===== config.mk =====
export PLATFORM = ihp-sg13g2
export DESIGN_NAME = error_encoder
export DESIGN_NICKNAME = d
export VERILOG_FILES = /design/src/rtl/error_encoder.sv
export SDC_FILE = /design/constraint.sdc
export NUM_CORES = 1
export LEC_CHECK = 0
export ABC_AREA = 1
export BUFFER_PORTS_ARGS = -buffer_cell sg13g2_buf_2
export CAP_MARGIN = 15
export CORE_MARGIN = 22
export CORE_UTILIZATION = 35
export DETAILED_ROUTE_END_ITERATION = 10
export PLACE_DENSITY = 0.62
export REMOVE_ABC_BUFFERS = 1
export SLEW_MARGIN = 40
export SYNTH_ARGS = -nofsm -noshare
export SYNTH_HDL_FRONTEND = slang
export SYNTH_SLANG_ARGS = --single-unit

===== constraint.sdc =====
create_clock -name clk -period 2.2 [get_ports clk]
set_clock_uncertainty 0.05 [all_clocks]
set_input_delay 0.33 -clock clk [delete_from_list [all_inputs] [get_ports clk]]
set_output_delay 0.33 -clock clk [all_outputs]
set_load 0.03 [all_outputs]

===== src/rtl/error_encoder.sv =====
// Priority-serialises latched ERROR/STOP/WARNING requests onto the decoder's 3-bit message bus.
// Latency: request at edge k -> message at edge k+1 when idle; no backpressure, repeat requests coalesce while pending.
module error_encoder #(
    parameter int MSG_LEN = 3,
    parameter int GAP     = 2,
    parameter int CNT_W   = 8
) (
    input  logic             clk,
    input  logic             rst,
    input  logic             err_pending,
    input  logic             err_spill,
    input  logic             err_event,
    input  logic             mem_afull,
    input  logic             energy_err,
    output logic [2:0]       out_bus,
    output logic             busy,
    output logic [CNT_W-1:0] cnt_err,
    output logic [CNT_W-1:0] cnt_stop,
    output logic [CNT_W-1:0] cnt_warn
);

    typedef enum logic [1:0] {S_IDLE, S_SEND, S_GAP} state_t;

    state_t           r_state;
    logic [7:0]       r_phase;
    logic             r_afull_prev;
    logic             r_pend_err;
    logic             r_pend_stop;
    logic             r_pend_warn;
    logic [2:0]       r_out_bus;
    logic             r_busy;
    logic [CNT_W-1:0] r_cnt_err;
    logic [CNT_W-1:0] r_cnt_stop;
    logic [CNT_W-1:0] r_cnt_warn;

    logic       w_req_err;
    logic       w_req_stop;
    logic       w_req_warn;
    logic       w_gnt_err;
    logic       w_gnt_stop;
    logic       w_gnt_warn;
    logic       w_launch;
    logic [1:0] w_code;

    assign w_req_err  = err_pending | err_spill | err_event;
    assign w_req_stop = mem_afull & ~r_afull_prev;
    assign w_req_warn = energy_err;

    assign w_gnt_err  = r_pend_err;
    assign w_gnt_stop = ~r_pend_err & r_pend_stop;
    assign w_gnt_warn = ~r_pend_err & ~r_pend_stop & r_pend_warn;
    assign w_code     = w_gnt_err ? 2'b00 : (w_gnt_stop ? 2'b10 : 2'b11);

    // Launch only from IDLE or the final GAP cycle, so back-to-back spacing is exactly GAP.
    assign w_launch = (r_pend_err | r_pend_stop | r_pend_warn) &
                      ((r_state == S_IDLE) || ((r_state == S_GAP) && (r_phase == 8'(GAP - 1))));

    always_ff @(posedge clk) begin
        if (rst) begin
            r_state      <= S_IDLE;
            r_phase      <= '0;
            r_afull_prev <= 1'b0;
            r_pend_err   <= 1'b0;
            r_pend_stop  <= 1'b0;
            r_pend_warn  <= 1'b0;
            r_out_bus    <= 3'b000;
            r_busy       <= 1'b0;
            r_cnt_err    <= '0;
            r_cnt_stop   <= '0;
            r_cnt_warn   <= '0;
        end else begin
            r_afull_prev <= mem_afull;
            // A request on the grant edge keeps the flag set so another message follows.
            r_pend_err   <= w_req_err  | (r_pend_err  & ~(w_launch & w_gnt_err));
            r_pend_stop  <= w_req_stop | (r_pend_stop & ~(w_launch & w_gnt_stop));
            r_pend_warn  <= w_req_warn | (r_pend_warn & ~(w_launch & w_gnt_warn));

            if (w_launch) begin
                r_state   <= S_SEND;
                r_phase   <= '0;
                r_out_bus <= {1'b1, w_code};
                r_busy    <= 1'b1;
                if (w_gnt_err  && (r_cnt_err  != {CNT_W{1'b1}})) r_cnt_err  <= r_cnt_err  + 1'b1;
                if (w_gnt_stop && (r_cnt_stop != {CNT_W{1'b1}})) r_cnt_stop <= r_cnt_stop + 1'b1;
                if (w_gnt_warn && (r_cnt_warn != {CNT_W{1'b1}})) r_cnt_warn <= r_cnt_warn + 1'b1;
            end else begin
                case (r_state)
                    S_SEND: begin
                        if (r_phase == 8'(MSG_LEN - 1)) begin
                            r_state   <= S_GAP;
                            r_phase   <= '0;
                            r_out_bus <= 3'b000;
                        end else begin
                            r_phase <= r_phase + 8'd1;
                        end
                    end
                    S_GAP: begin
                        if (r_phase == 8'(GAP - 1)) begin
                            r_state <= S_IDLE;
                            r_phase <= '0;
                            r_busy  <= 1'b0;
                        end else begin
                            r_phase <= r_phase + 8'd1;
                        end
                    end
                    default: begin
                        r_phase <= '0;
                    end
                endcase
            end
        end
    end

    assign out_bus  = r_out_bus;
    assign busy     = r_busy;
    assign cnt_err  = r_cnt_err;
    assign cnt_stop = r_cnt_stop;
    assign cnt_warn = r_cnt_warn;

endmodule


# After elaboration in Yosys (flattened, before gate mapping)
# Index checks and enable logic that the tools add are counted.
# totals
reg_bits,42
out_inout_bits,28
input_bits,7
# classes
n_reduce_logical,20
n_eq_ne,11
n_mux,15
addsub,4
n_bitwise,24
# ops
operator,count
"8-bit by 1-bit adder with 8-bit output, second input constant",4
"8-bit inequality test, second input constant",3
8-bit 2-to-1 mux,2
8-bit one-hot mux with 2 select lines,1
1-bit bitwise AND,11
2-bit AND reduction,5
2-bit nonzero test,5
3-bit 2-to-1 mux,3
"8-bit by 1-bit equality test with 1-bit output, second input constant",1
"8-bit by 2-bit equality test with 1-bit output, second input constant",1
1-bit bitwise OR,7
2-bit 2-to-1 mux,3
1-bit NOT,6
3-bit AND reduction,2
1-bit 2-to-1 mux,5
1-bit logical AND,4
2-bit one-hot mux with 2 select lines,1
"3-bit by 2-bit inequality test with 1-bit output, second input constant",1
"3-bit inequality test, second input constant",1
3-bit nonzero test,1
"2-bit by 1-bit equality test with 1-bit output, second input constant",1
"2-bit equality test, second input constant",1
2-bit zero test,1
"2-bit by 1-bit inequality test with 1-bit output, second input constant",1
other kinds (3),3

# Logic depth before layout (Yosys ltp)
# Gate-level depths: netlist of the first run.
# depth
word_depth,8
mapped_depth,11
depth_no_buf,11

# Worst setup path after synthesis of the first run
# OpenSTA, ideal clock, no wires.
# synth_timing
kind,register to register
from,register r_cnt_warn[0] (netlist: cnt_warn[0])
to,register r_cnt_warn[2] (netlist: cnt_warn[2])
setup_ns,0.118
t_required_ns,2.032
n_path_buf,0
slack_ns,1.006
path_stages_with_launch,9
t_arrival_ns,1.027
path_cell_list,dfrbpq_1 nand2_2 nor2_2 nand3_1 nor3_2 nor2_1 nand3_1 nand2_1 nor2b_1
# synth_between
elab_chain_cells,3
# synth_lines
element,line,rtl
"start, declared",34,logic [CNT_W-1:0] r_cnt_warn;
"start signal, assigned",85,if (w_gnt_warn && (r_cnt_warn != {CNT_W{1'b1}})) r_cnt_warn <= r_cnt_warn + 1'b1;
branches (longest 3 deep; another with 8-bit by 1-bit adder with 8-bit output),n/a,
# Several ways; the timed one is not identified.
# A chain may end at the register's enable or synchronous reset.

# Worst setup path in the final report of the first run
# layout_timing
from,register r_pend_stop
to,register r_cnt_warn[1] (netlist: cnt_warn[1])
# layout_between
elab_chain_cells,5
# layout_lines
element,line,rtl
"start, declared",28,logic r_pend_stop;
"start signal, assigned",75,r_pend_stop <= w_req_stop | (r_pend_stop & ~(w_launch & w_gnt_stop));
1-bit NOT,51,assign w_gnt_warn = ~r_pend_err & ~r_pend_stop & r_pend_warn;
1-bit bitwise AND (2 in series),51,
1-bit logical AND,85,
2-bit AND reduction (no line) *,n/a,
# Mark *: on every way between the ends. The rest lies on a longest branch, timed or not.

==> results_dict.tcl, run 1 <==
set metrics [dict create \
    outcome "complete, no violations" \
    drt_iter0_drc 107 \
    path_max_fanout 7 \
    syn_avg_cell_area_um2 14.3 \
    root_buffer "buf_4" \
    fin_cells 370 \
    hold_path.class "in2reg" \
    ctsHtreeMaxLevel 3 \
    cts_inserted_buffers 9 \
    peakVddDrop_mv 2.68 \
    rsz0062_at_grt "no" \
    dieArea_um2 22900 \
    drt_pass1_iterations 4 \
    cts_buffer_depth 2 \
    grt_use_metal3_pct 6.35 \
    drive_gt1_share_pct 18.9 \
    leakage_uw 0.418 \
    fmax_mhz 693 \
    post-cts-setup-buffers 0 \
    via_per_inst 5.02 \
    vias 1859 \
    synth_area_leaders "dfrbpq_1, nor2_1, nand2_1, inv_1, nor3_1" \
    place_ws_ns 0.758 \
    grt_first_pass_wirelength_mm 10.9 \
    ys_warn_count 1 \
    tightest_slew_ns 0.424 \
    n_fill_cell 740 \
    drc 0 \
    cp.required_ns 2.26 \
    post_drt_wl_per_cell_um 18.0 \
    synth_top_area_cell "dfrbpq_1" \
    cts_tree "built" \
    startpoint_type "register" \
    rows 28 \
    dp_hpwl_mm 5.25 \
    use_metal2_pct 10.9 \
    port_buffers 34 \
    yosysUniqueCellTypes 22 \
    final_common_cell "nor2_1" \
    whs_ns 0.185 \
    tapCellCount 0 \
    coreArea_um2 11300 \
    die_y_um 151 \
    crit_path_end_kind "register" \
    drt_wl_total_mm 6.66 \
    die_w_um 151 \
    io_pins 35 \
    setup_viol 0 \
    initial_core_util_pct 35.7 \
    power.density_nw_per_um2 315 \
    hold_viol 0 \
    synthCells 282 \
    nets 373 \
    place.gp.congestion 0.480 \
    grt.overflow.total 0 \
    ys_ff_latch 42 \
    clock-sinks 42 \
    cts_resized 0 \
    grt-busiest-layer "Metal2" \
    yosys.area.top_type_share_pct 50.9 \
    final.min_clock_period_ns 1.44 \
    reg2reg_slack_ns 0.76 \
    antenna_left 0 \
    insertion_delay_ns 0.23 \
    ys_seq_area_share_pct 50.9 \
    grt_max_degree 9 \
    arrival_ns 1.50 \
    n_antenna_cell 0 \
    crit_type "reg2reg" \
    relSlewSlack_pct 83.1 \
    antenna_found_initial 0 \
    metal4_usage_pct 0 \
    syn_area_um2 4040 \
    track_usage_pct 4.17 \
    area_growth_pct 18.3 \
    clkTransAtPathRegs_ns 0.05 \
    grt_pass1_vias 1883 \
    drv_slew 0 \
    fin_tns_setup_ns 0 \
    timing.final.ws_setup_ns 0.758 \
    layout_common_cells "nor2_1, inv_1, nand2_1" \
    maxCapViolations 0 \
    dp_cells 355 \
    drv_fanout 0 \
    period_share_pct 65.6 \
    cts_hold_buffers 0 \
]
==> flip-flops by register name, summed over array words and instances (netlist names) <==
| signal | cells |
|---|---|
| r_pend_stop | 1 |
| r_pend_warn | 1 |
| r_phase | 8 |
| r_afull_prev | 1 |
| busy | 1 |
| r_state | 2 |
| cnt_err | 8 |
| r_pend_err | 1 |
| out_bus | 3 |
| cnt_warn | 8 |
| cnt_stop | 8 |
==> synthesized netlist by cell type, drive strengths merged <==
cell type / n
xor2: 2
tiehi: 1
nor2b: 8
nor3: 24
nand2b: 1
inv: 39
nor2: 60
a21oi: 18
o21ai: 6
xnor2: 2
nand4: 7
nand3: 13
nand2: 52
dfrbpq: 42
a22oi: 1
buf: 6
==> area by class of cell <==
| cell class | instances | area, µm² | share of cell area, % |
|---|---|---|---|
| Clock inverter | 6 | 32.7 | 0.684 |
| Multi-Input combinational cell | 194 | 1700 | 35.5 |
| Tie cell | 42 | 305 | 6.38 |
| Clock buffer | 9 | 131 | 2.73 |
| Sequential cell | 42 | 2060 | 43.1 |
| Inverter | 39 | 216 | 4.52 |
| Timing Repair Buffer | 38 | 337 | 7.06 |
==> report_power, final <==
group | total [µW] | switching (µW) | internal (µW)
Clock | 336 | 178 | 158
Combinational | 100 | 69.5 | 30.4
Sequential | 1070 | 11.8 | 1050
Total | 1500 | 259 | 1240
==> layer usage <==
metal   wire length (µm)  vias up
Metal4                64        0
Metal1                 -     1063
Metal2              3670      782
Metal3              2930       14
Metal5                 0        -
==> logic make-up (layout without fill, tap and decap cells) <==
family,Yosys count,count (layout),synth area share [%]
AO/OA/AOI/OAI,25,25,5.66
XOR/XNOR,4,4,1.44
buffers and inverters,45,92,6.83
flip-flops,42,42,50.9
other,1,42,0.180
AND/OR/NAND/NOR,165,165,35.0
==> worst paths after layout <==
check / from / end / cells past startpoint
setup reg to reg: r_pend_stop$_SDFF_PP0_ / cnt_warn[1]$_SDFFE_PP0P_ / 5
hold / removal: rst / r_afull_prev$_SDFF_PP0_ / 2
setup / recovery: r_pend_stop$_SDFF_PP0_ / cnt_warn[1]$_SDFFE_PP0P_ / 5
hold reg to reg: cnt_err[4]$_SDFFE_PP0P_ / cnt_err[4]$_SDFFE_PP0P_ / 2
==> stage by stage <==
stage / instance area (µm²) / total power (µW) / utilization (%)
final: 4780 / 1500 / 42.2
after global routing: 4780 / 1560 / 42.2
after CTS: 4780 / 1520 / 42.2
after detailed placement: 4610 / 1180 / 40.7
after global placement: 4610 / 1180 / 40.7
after floorplan: 4280 / 1150 / -
==> critical path, stage by stage, from the launching register on <==
cell	delay, ns
dfrbpq_1	0.22
nor2_1	0.23
nand4_1	0.44
nor2_2	0.22
nand2_2	0.09
a21oi_1	0.07
No activity file was read; power rests on OpenSTA's default activity.
==> inputs of run 2 (changes only) <==
PLACE_DENSITY = 0.64   (was 0.62)
clock period = 1.2 ns   (was 2.2 ns; I/O delays follow)
==> results_dict.tcl, run 2 (same netlist as run 1, synthesis figures left out) <==
set metrics [dict create \
    outcome "complete, no violations" \
    final_common_cell "nor2_1" \
    whs_ns 0.0560 \
    n_fill_cell 726 \
    drt_iter0_drc 99 \
    vias 2023 \
    reg2reg_slack_ns 0.01 \
    drt_wl_total_mm 7.56 \
    root_buffer "buf_4" \
    grt_max_degree 9 \
    clock-sinks 42 \
    place_ws_ns -0.00308 \
    dp_hpwl_mm 5.59 \
    cp-startpoint "cnt_stop[0]$_SDFFE_PP0P_" \
    reg2regPathDepth 9 \
    initial_core_util_pct 35.7 \
    n_antenna_cell 0 \
    nets 415 \
    track_usage_pct 4.38 \
    drive_gt1_share_pct 28.6 \
    die_w_um 151 \
    drv_fanout 0 \
    cts_hold_buffers 0 \
    critPathCapture "cnt_stop[0]$_SDFFE_PP0P_" \
    relSlewSlack_pct 92.2 \
    rows 28 \
    arrival_ns 1.25 \
    final.min_clock_period_ns 1.19 \
    fin_util_pct 46.5 \
    tapCellCount 0 \
    area_growth_pct 30.5 \
    grt.overflow.total 0 \
    io_pins 35 \
    cp.required_ns 1.26 \
    layout_common_cells "nor2_1, inv_1, tiehi" \
    leakage_uw 0.394 \
    place.gp.congestion 0.509 \
    drc 0 \
    hold_path.class "in2reg" \
    cts_inserted_buffers 9 \
    hold_viol 0 \
    peakVddDrop_mv 5.33 \
    r2r_end "cnt_stop[0]$_SDFFE_PP0P_" \
    maxCapViolations 0 \
    crit_type "reg2reg" \
    power.density_nw_per_um2 536 \
    cts_tree "built" \
    rsz0062_at_grt "yes" \
    regToRegStartpoint "cnt_stop[0]$_SDFFE_PP0P_" \
    timing.final.ws_setup_ns 0.0131 \
    die_y_um 151 \
    ctsHtreeMaxLevel 3 \
    antenna_left 0 \
    dieArea_um2 22900 \
    fmax_mhz 843 \
    grt_pass1_vias 1931 \
    via_per_inst 4.91 \
    grt_first_pass_wirelength_mm 11.3 \
    tightest_slew_ns 0.196 \
    drv_slew 0 \
    port_buffers 34 \
    startpoint_type "register" \
    drt_pass1_iterations 4 \
    period_share_pct 98.9 \
    crit_path_end_kind "register" \
    fin_tns_setup_ns 0 \
    antenna_found_initial 0 \
    setup_viol 0 \
    insertion_delay_ns 0.23 \
    coreArea_um2 11300 \
    clkTransAtPathRegs_ns 0.05 \
    cts_buffer_depth 2 \
    path_max_fanout 6 \
    post_drt_wl_per_cell_um 18.4 \
]
==> run 2: cell count changes in the layout (fill, tap and decap cells not counted), sizes merged <==
cell	change
buf	+42
==> run 2: per-layer routing <==
metal | up-vias | wire [µm] | track usage [%]
Metal5 | - | 0 | 0
Metal1 | 1141 | - | -
Metal4 | 0 | 111 | 0
Metal2 | 861 | 4520 | 11.8
Metal3 | 21 | 2930 | 6.36
==> run 2: stage by stage <==
stage	power, µW	area, µm²	cells
finish	2830	5270	412
detailed placement	2180	4760	373
global placement	2180	4760	373
floorplan	2100	4280	317
global route	2930	5270	412
CTS	2820	4940	389
==> run 2: worst min-delay path by stage <==
stage / slack (ns) / endpoint / start / depth (start not counted)
2_1_floorplan: 0.18 / busy$_SDFFE_PP0P_ / rst / 1
3_5_place_dp: 0.24 / cnt_err[2]$_SDFFE_PP0P_ / cnt_err[2]$_SDFFE_PP0P_ / 2
6_report: 0.06 / r_pend_warn$_SDFF_PP0_ / energy_err / 3
4_1_cts: 0.04 / r_pend_warn$_SDFF_PP0_ / energy_err / 3
5_1_grt: 0.03 / r_pend_warn$_SDFF_PP0_ / energy_err / 3
3_3_place_gp: 0.23 / cnt_err[4]$_SDFFE_PP0P_ / cnt_err[4]$_SDFFE_PP0P_ / 2
==> run 2: power breakdown <==
group	internal (µW)	switching, µW
Sequential	1940	18.5
Clock	291	337
Combinational	87.0	158
==> run 2: repair_timing <==
action                                  in CTS  in global routing
pin swaps                                    1                 12
setup buffers                                1                 23
endpoints found under the setup margin       1                 24
gates cloned                                 0                  0
resized for setup                            3                 39
==> run 2: worst max-delay path: stages (launching register included) <==
cell	delay (ns)
dfrbpq_2	0.20
nand3_1	0.12
nor3_2	0.15
nand4_1	0.19
nand2_2	0.09
nor2_2	0.05
buf_8	0.08
nand2_2	0.03
nand2_2	0.05
nor2_2	0.05
==> run 2: layout make-up <==
cell class | count | area [µm²] | share of cell area [%]
timing repair buffer | 80 | 680 | 12.9
clock inverter | 6 | 32.7 | 0.620
sequential | 42 | 2080 | 39.4
tie | 42 | 305 | 5.78
multi-input combinational | 194 | 1820 | 34.6
inverter | 39 | 220 | 4.17
clock buffer | 9 | 131 | 2.48
==> inputs of run 3 (changes only) <==
REMOVE_ABC_BUFFERS = not set   (was 1)
==> results_dict.tcl, run 3 (same netlist as run 1, synthesis figures left out) <==
set metrics [dict create \
    tapCellCount 0 \
    track_usage_pct 4.33 \
    cts_inserted_buffers 9 \
    p_clk_share_pct 22.4 \
    cts_buffer_depth 2 \
    cpLargestDelayFamily "simple AND/OR/NAND/NOR gates" \
    port_buffers 34 \
    cts_tree "built" \
    path_max_fanout 7 \
    post_drt_wl_per_cell_um 18.1 \
    io_pins 35 \
    clock-sinks 42 \
    via_per_inst 4.91 \
    p_int_uw 2310 \
    nets 404 \
    hold_viol 0 \
    root_buffer "buf_4" \
    hold_path.class "in2reg" \
    multiInputGateArea_um2 1790 \
    fmax_mhz 854 \
    drc 0 \
    antenna_left 0 \
    die_y_um 151 \
    layout_common_cells "nor2_1, inv_1, tiehi" \
    grt.overflow.total 0 \
    reg2regPathDepth 10 \
    crit_type "reg2reg" \
    holdPathStages 2 \
    critical-path-max-stage-delay_ns 0.20 \
    cp.required_ns 1.26 \
    vias 1970 \
    drt_pass1_iterations 4 \
    setup_viol 0 \
    hold_end "r_afull_prev$_SDFF_PP0_" \
    slowest_stage "dfrbpq_1" \
    dieArea_um2 22900 \
    final_common_cell "nor2_1" \
    seqPwrFrac_pct 69.6 \
    coreArea_um2 11300 \
    seqCellArea_um2 2080 \
    n_antenna_cell 0 \
    drv_fanout 0 \
    hold_path_startpoint "mem_afull" \
    p_comb_share_pct 8.0 \
    drv_slew 0 \
    cpMostUsedCell "nand2_2" \
    rsz0062_at_grt "yes" \
    n_fill_cell 731 \
    final.min_clock_period_ns 1.17 \
    reg2reg_slack_ns 0.03 \
    startpoint_type "register" \
    wl_metal2_mm 4.06 \
    highest_layer "Metal4" \
    metal3_wirelength_mm 3.02 \
    leakage_uw 0.397 \
    drt_iter0_drc 97 \
    relSlewSlack_pct 92.8 \
    grt_pass1_vias 1950 \
    power.switching_uw 499 \
    arrival_ns 1.23 \
    grt_max_degree 9 \
    maxCapViolations 0 \
    die_w_um 151 \
    total_power_uw 2810 \
    antenna_found_initial 0 \
    drt_wl_total_mm 7.26 \
    crit_path_end_kind "register" \
    fin_tns_setup_ns 0 \
    r2r_end "cnt_err[3]$_SDFFE_PP0P_" \
    insertion_delay_ns 0.23 \
    power.density_nw_per_um2 545 \
    path_cells "nor2_2 > nor2b_2 > nand2_2 > nand2_2 > nand2_2 > nor2_2 > nand2_2 > buf_1 > nand2_1 > a21oi_1" \
    place.gp.congestion 0.507 \
    peakVddDrop_mv 7.45 \
    regToRegStartpoint "r_phase[6]$_SDFF_PP0_" \
    swShare_pct 17.8 \
    dp_hpwl_mm 5.39 \
    tightest_slew_ns 0.180 \
    path_buf_inv 1 \
    initial_core_util_pct 35.7 \
    rows 28 \
    cts_hold_buffers 0 \
    grt_first_pass_wirelength_mm 11.4 \
    area_growth_pct 27.6 \
    period_share_pct 97.5 \
    outcome "complete, no violations" \
    clkTransAtPathRegs_ns 0.05 \
    metal4WireLength_um 191 \
    ctsHtreeMaxLevel 3 \
    drive_gt1_share_pct 26.4 \
]
-- run 3: cell count changes in the layout (fill, tap and decap cells not counted), moves of 2 or more --
cell	before	now
dfrbpq_2	12	10
nor3_1	17	15
nor2_1	46	50
buf_1	39	27
dfrbpq_1	30	32
nand2_1	30	39
nor3_2	7	9
nor2_2	14	10
nand2_2	22	13
-- run 3: power by group through the flow --
stage                     logic, µW  clock network [µW]  registers (µW)
final                           223                 628            1950
after global routing            249                 707            1950
after detailed placement        204                   0            1980
after global placement          202                   0            1980
after floorplan                 113                   0            2000
after CTS                       206                 656            1950
-- run 3: cell type report --
class	instances	share of cell area (%)
sequential	42	40.3
multi-input combinational	194	34.6
timing repair buffer	69	11.7
tie	42	5.92
inverter	39	4.30
clock buffer	9	2.54
clock inverter	6	0.634
-- run 3: metrics by stage --
step	instances	util [%]	hold WS (ns)	cell area (µm²)	worst slack [ns]
floorplan	323	-	0.220	4340	0.00590
global placement	369	41.8	0.243	4730	0.0468
detailed placement	369	41.8	0.244	4730	-0.00232
CTS	384	43.3	0.0460	4900	0.00324
global route	401	45.5	0.0284	5150	-0.0601
finish	401	45.5	0.0591	5150	0.0297
-- run 3: worst max-delay path by stage --
stage,slack [ns],endpoint,start,cells after the start
after floorplan,0.006,cnt_warn[2]$_SDFFE_PP0P_,cnt_warn[0]$_SDFFE_PP0P_,8
after global placement,0.05,cnt_err[4]$_SDFFE_PP0P_,cnt_err[1]$_SDFFE_PP0P_,9
after detailed placement,-0.002,cnt_err[0]$_SDFFE_PP0P_,r_phase[3]$_SDFF_PP0_,11
after CTS,0.003,cnt_err[0]$_SDFFE_PP0P_,cnt_err[1]$_SDFFE_PP0P_,8
after global routing,-0.06,cnt_err[1]$_SDFFE_PP0P_,r_phase[5]$_SDFF_PP0_,11
final,0.03,cnt_err[3]$_SDFFE_PP0P_,r_phase[6]$_SDFF_PP0_,10
-- run 3: repair_timing --
| action | 4_1_cts | 5_1_grt |
|---|---|---|
| gates resized for setup | 2 | 29 |
| setup buffers | 0 | 17 |
| pin swaps | 0 | 7 |
| setup endpoints to repair | 3 | 31 |
| endpoints found under the hold margin | 0 | 0 |
-- run 3: per-layer routing --
metal   global-route usage (%)  up-vias
Metal5                       0        -
Metal4                       0        0
Metal3                    6.50       29
Metal2                    11.4      818
Metal1                       -     1123
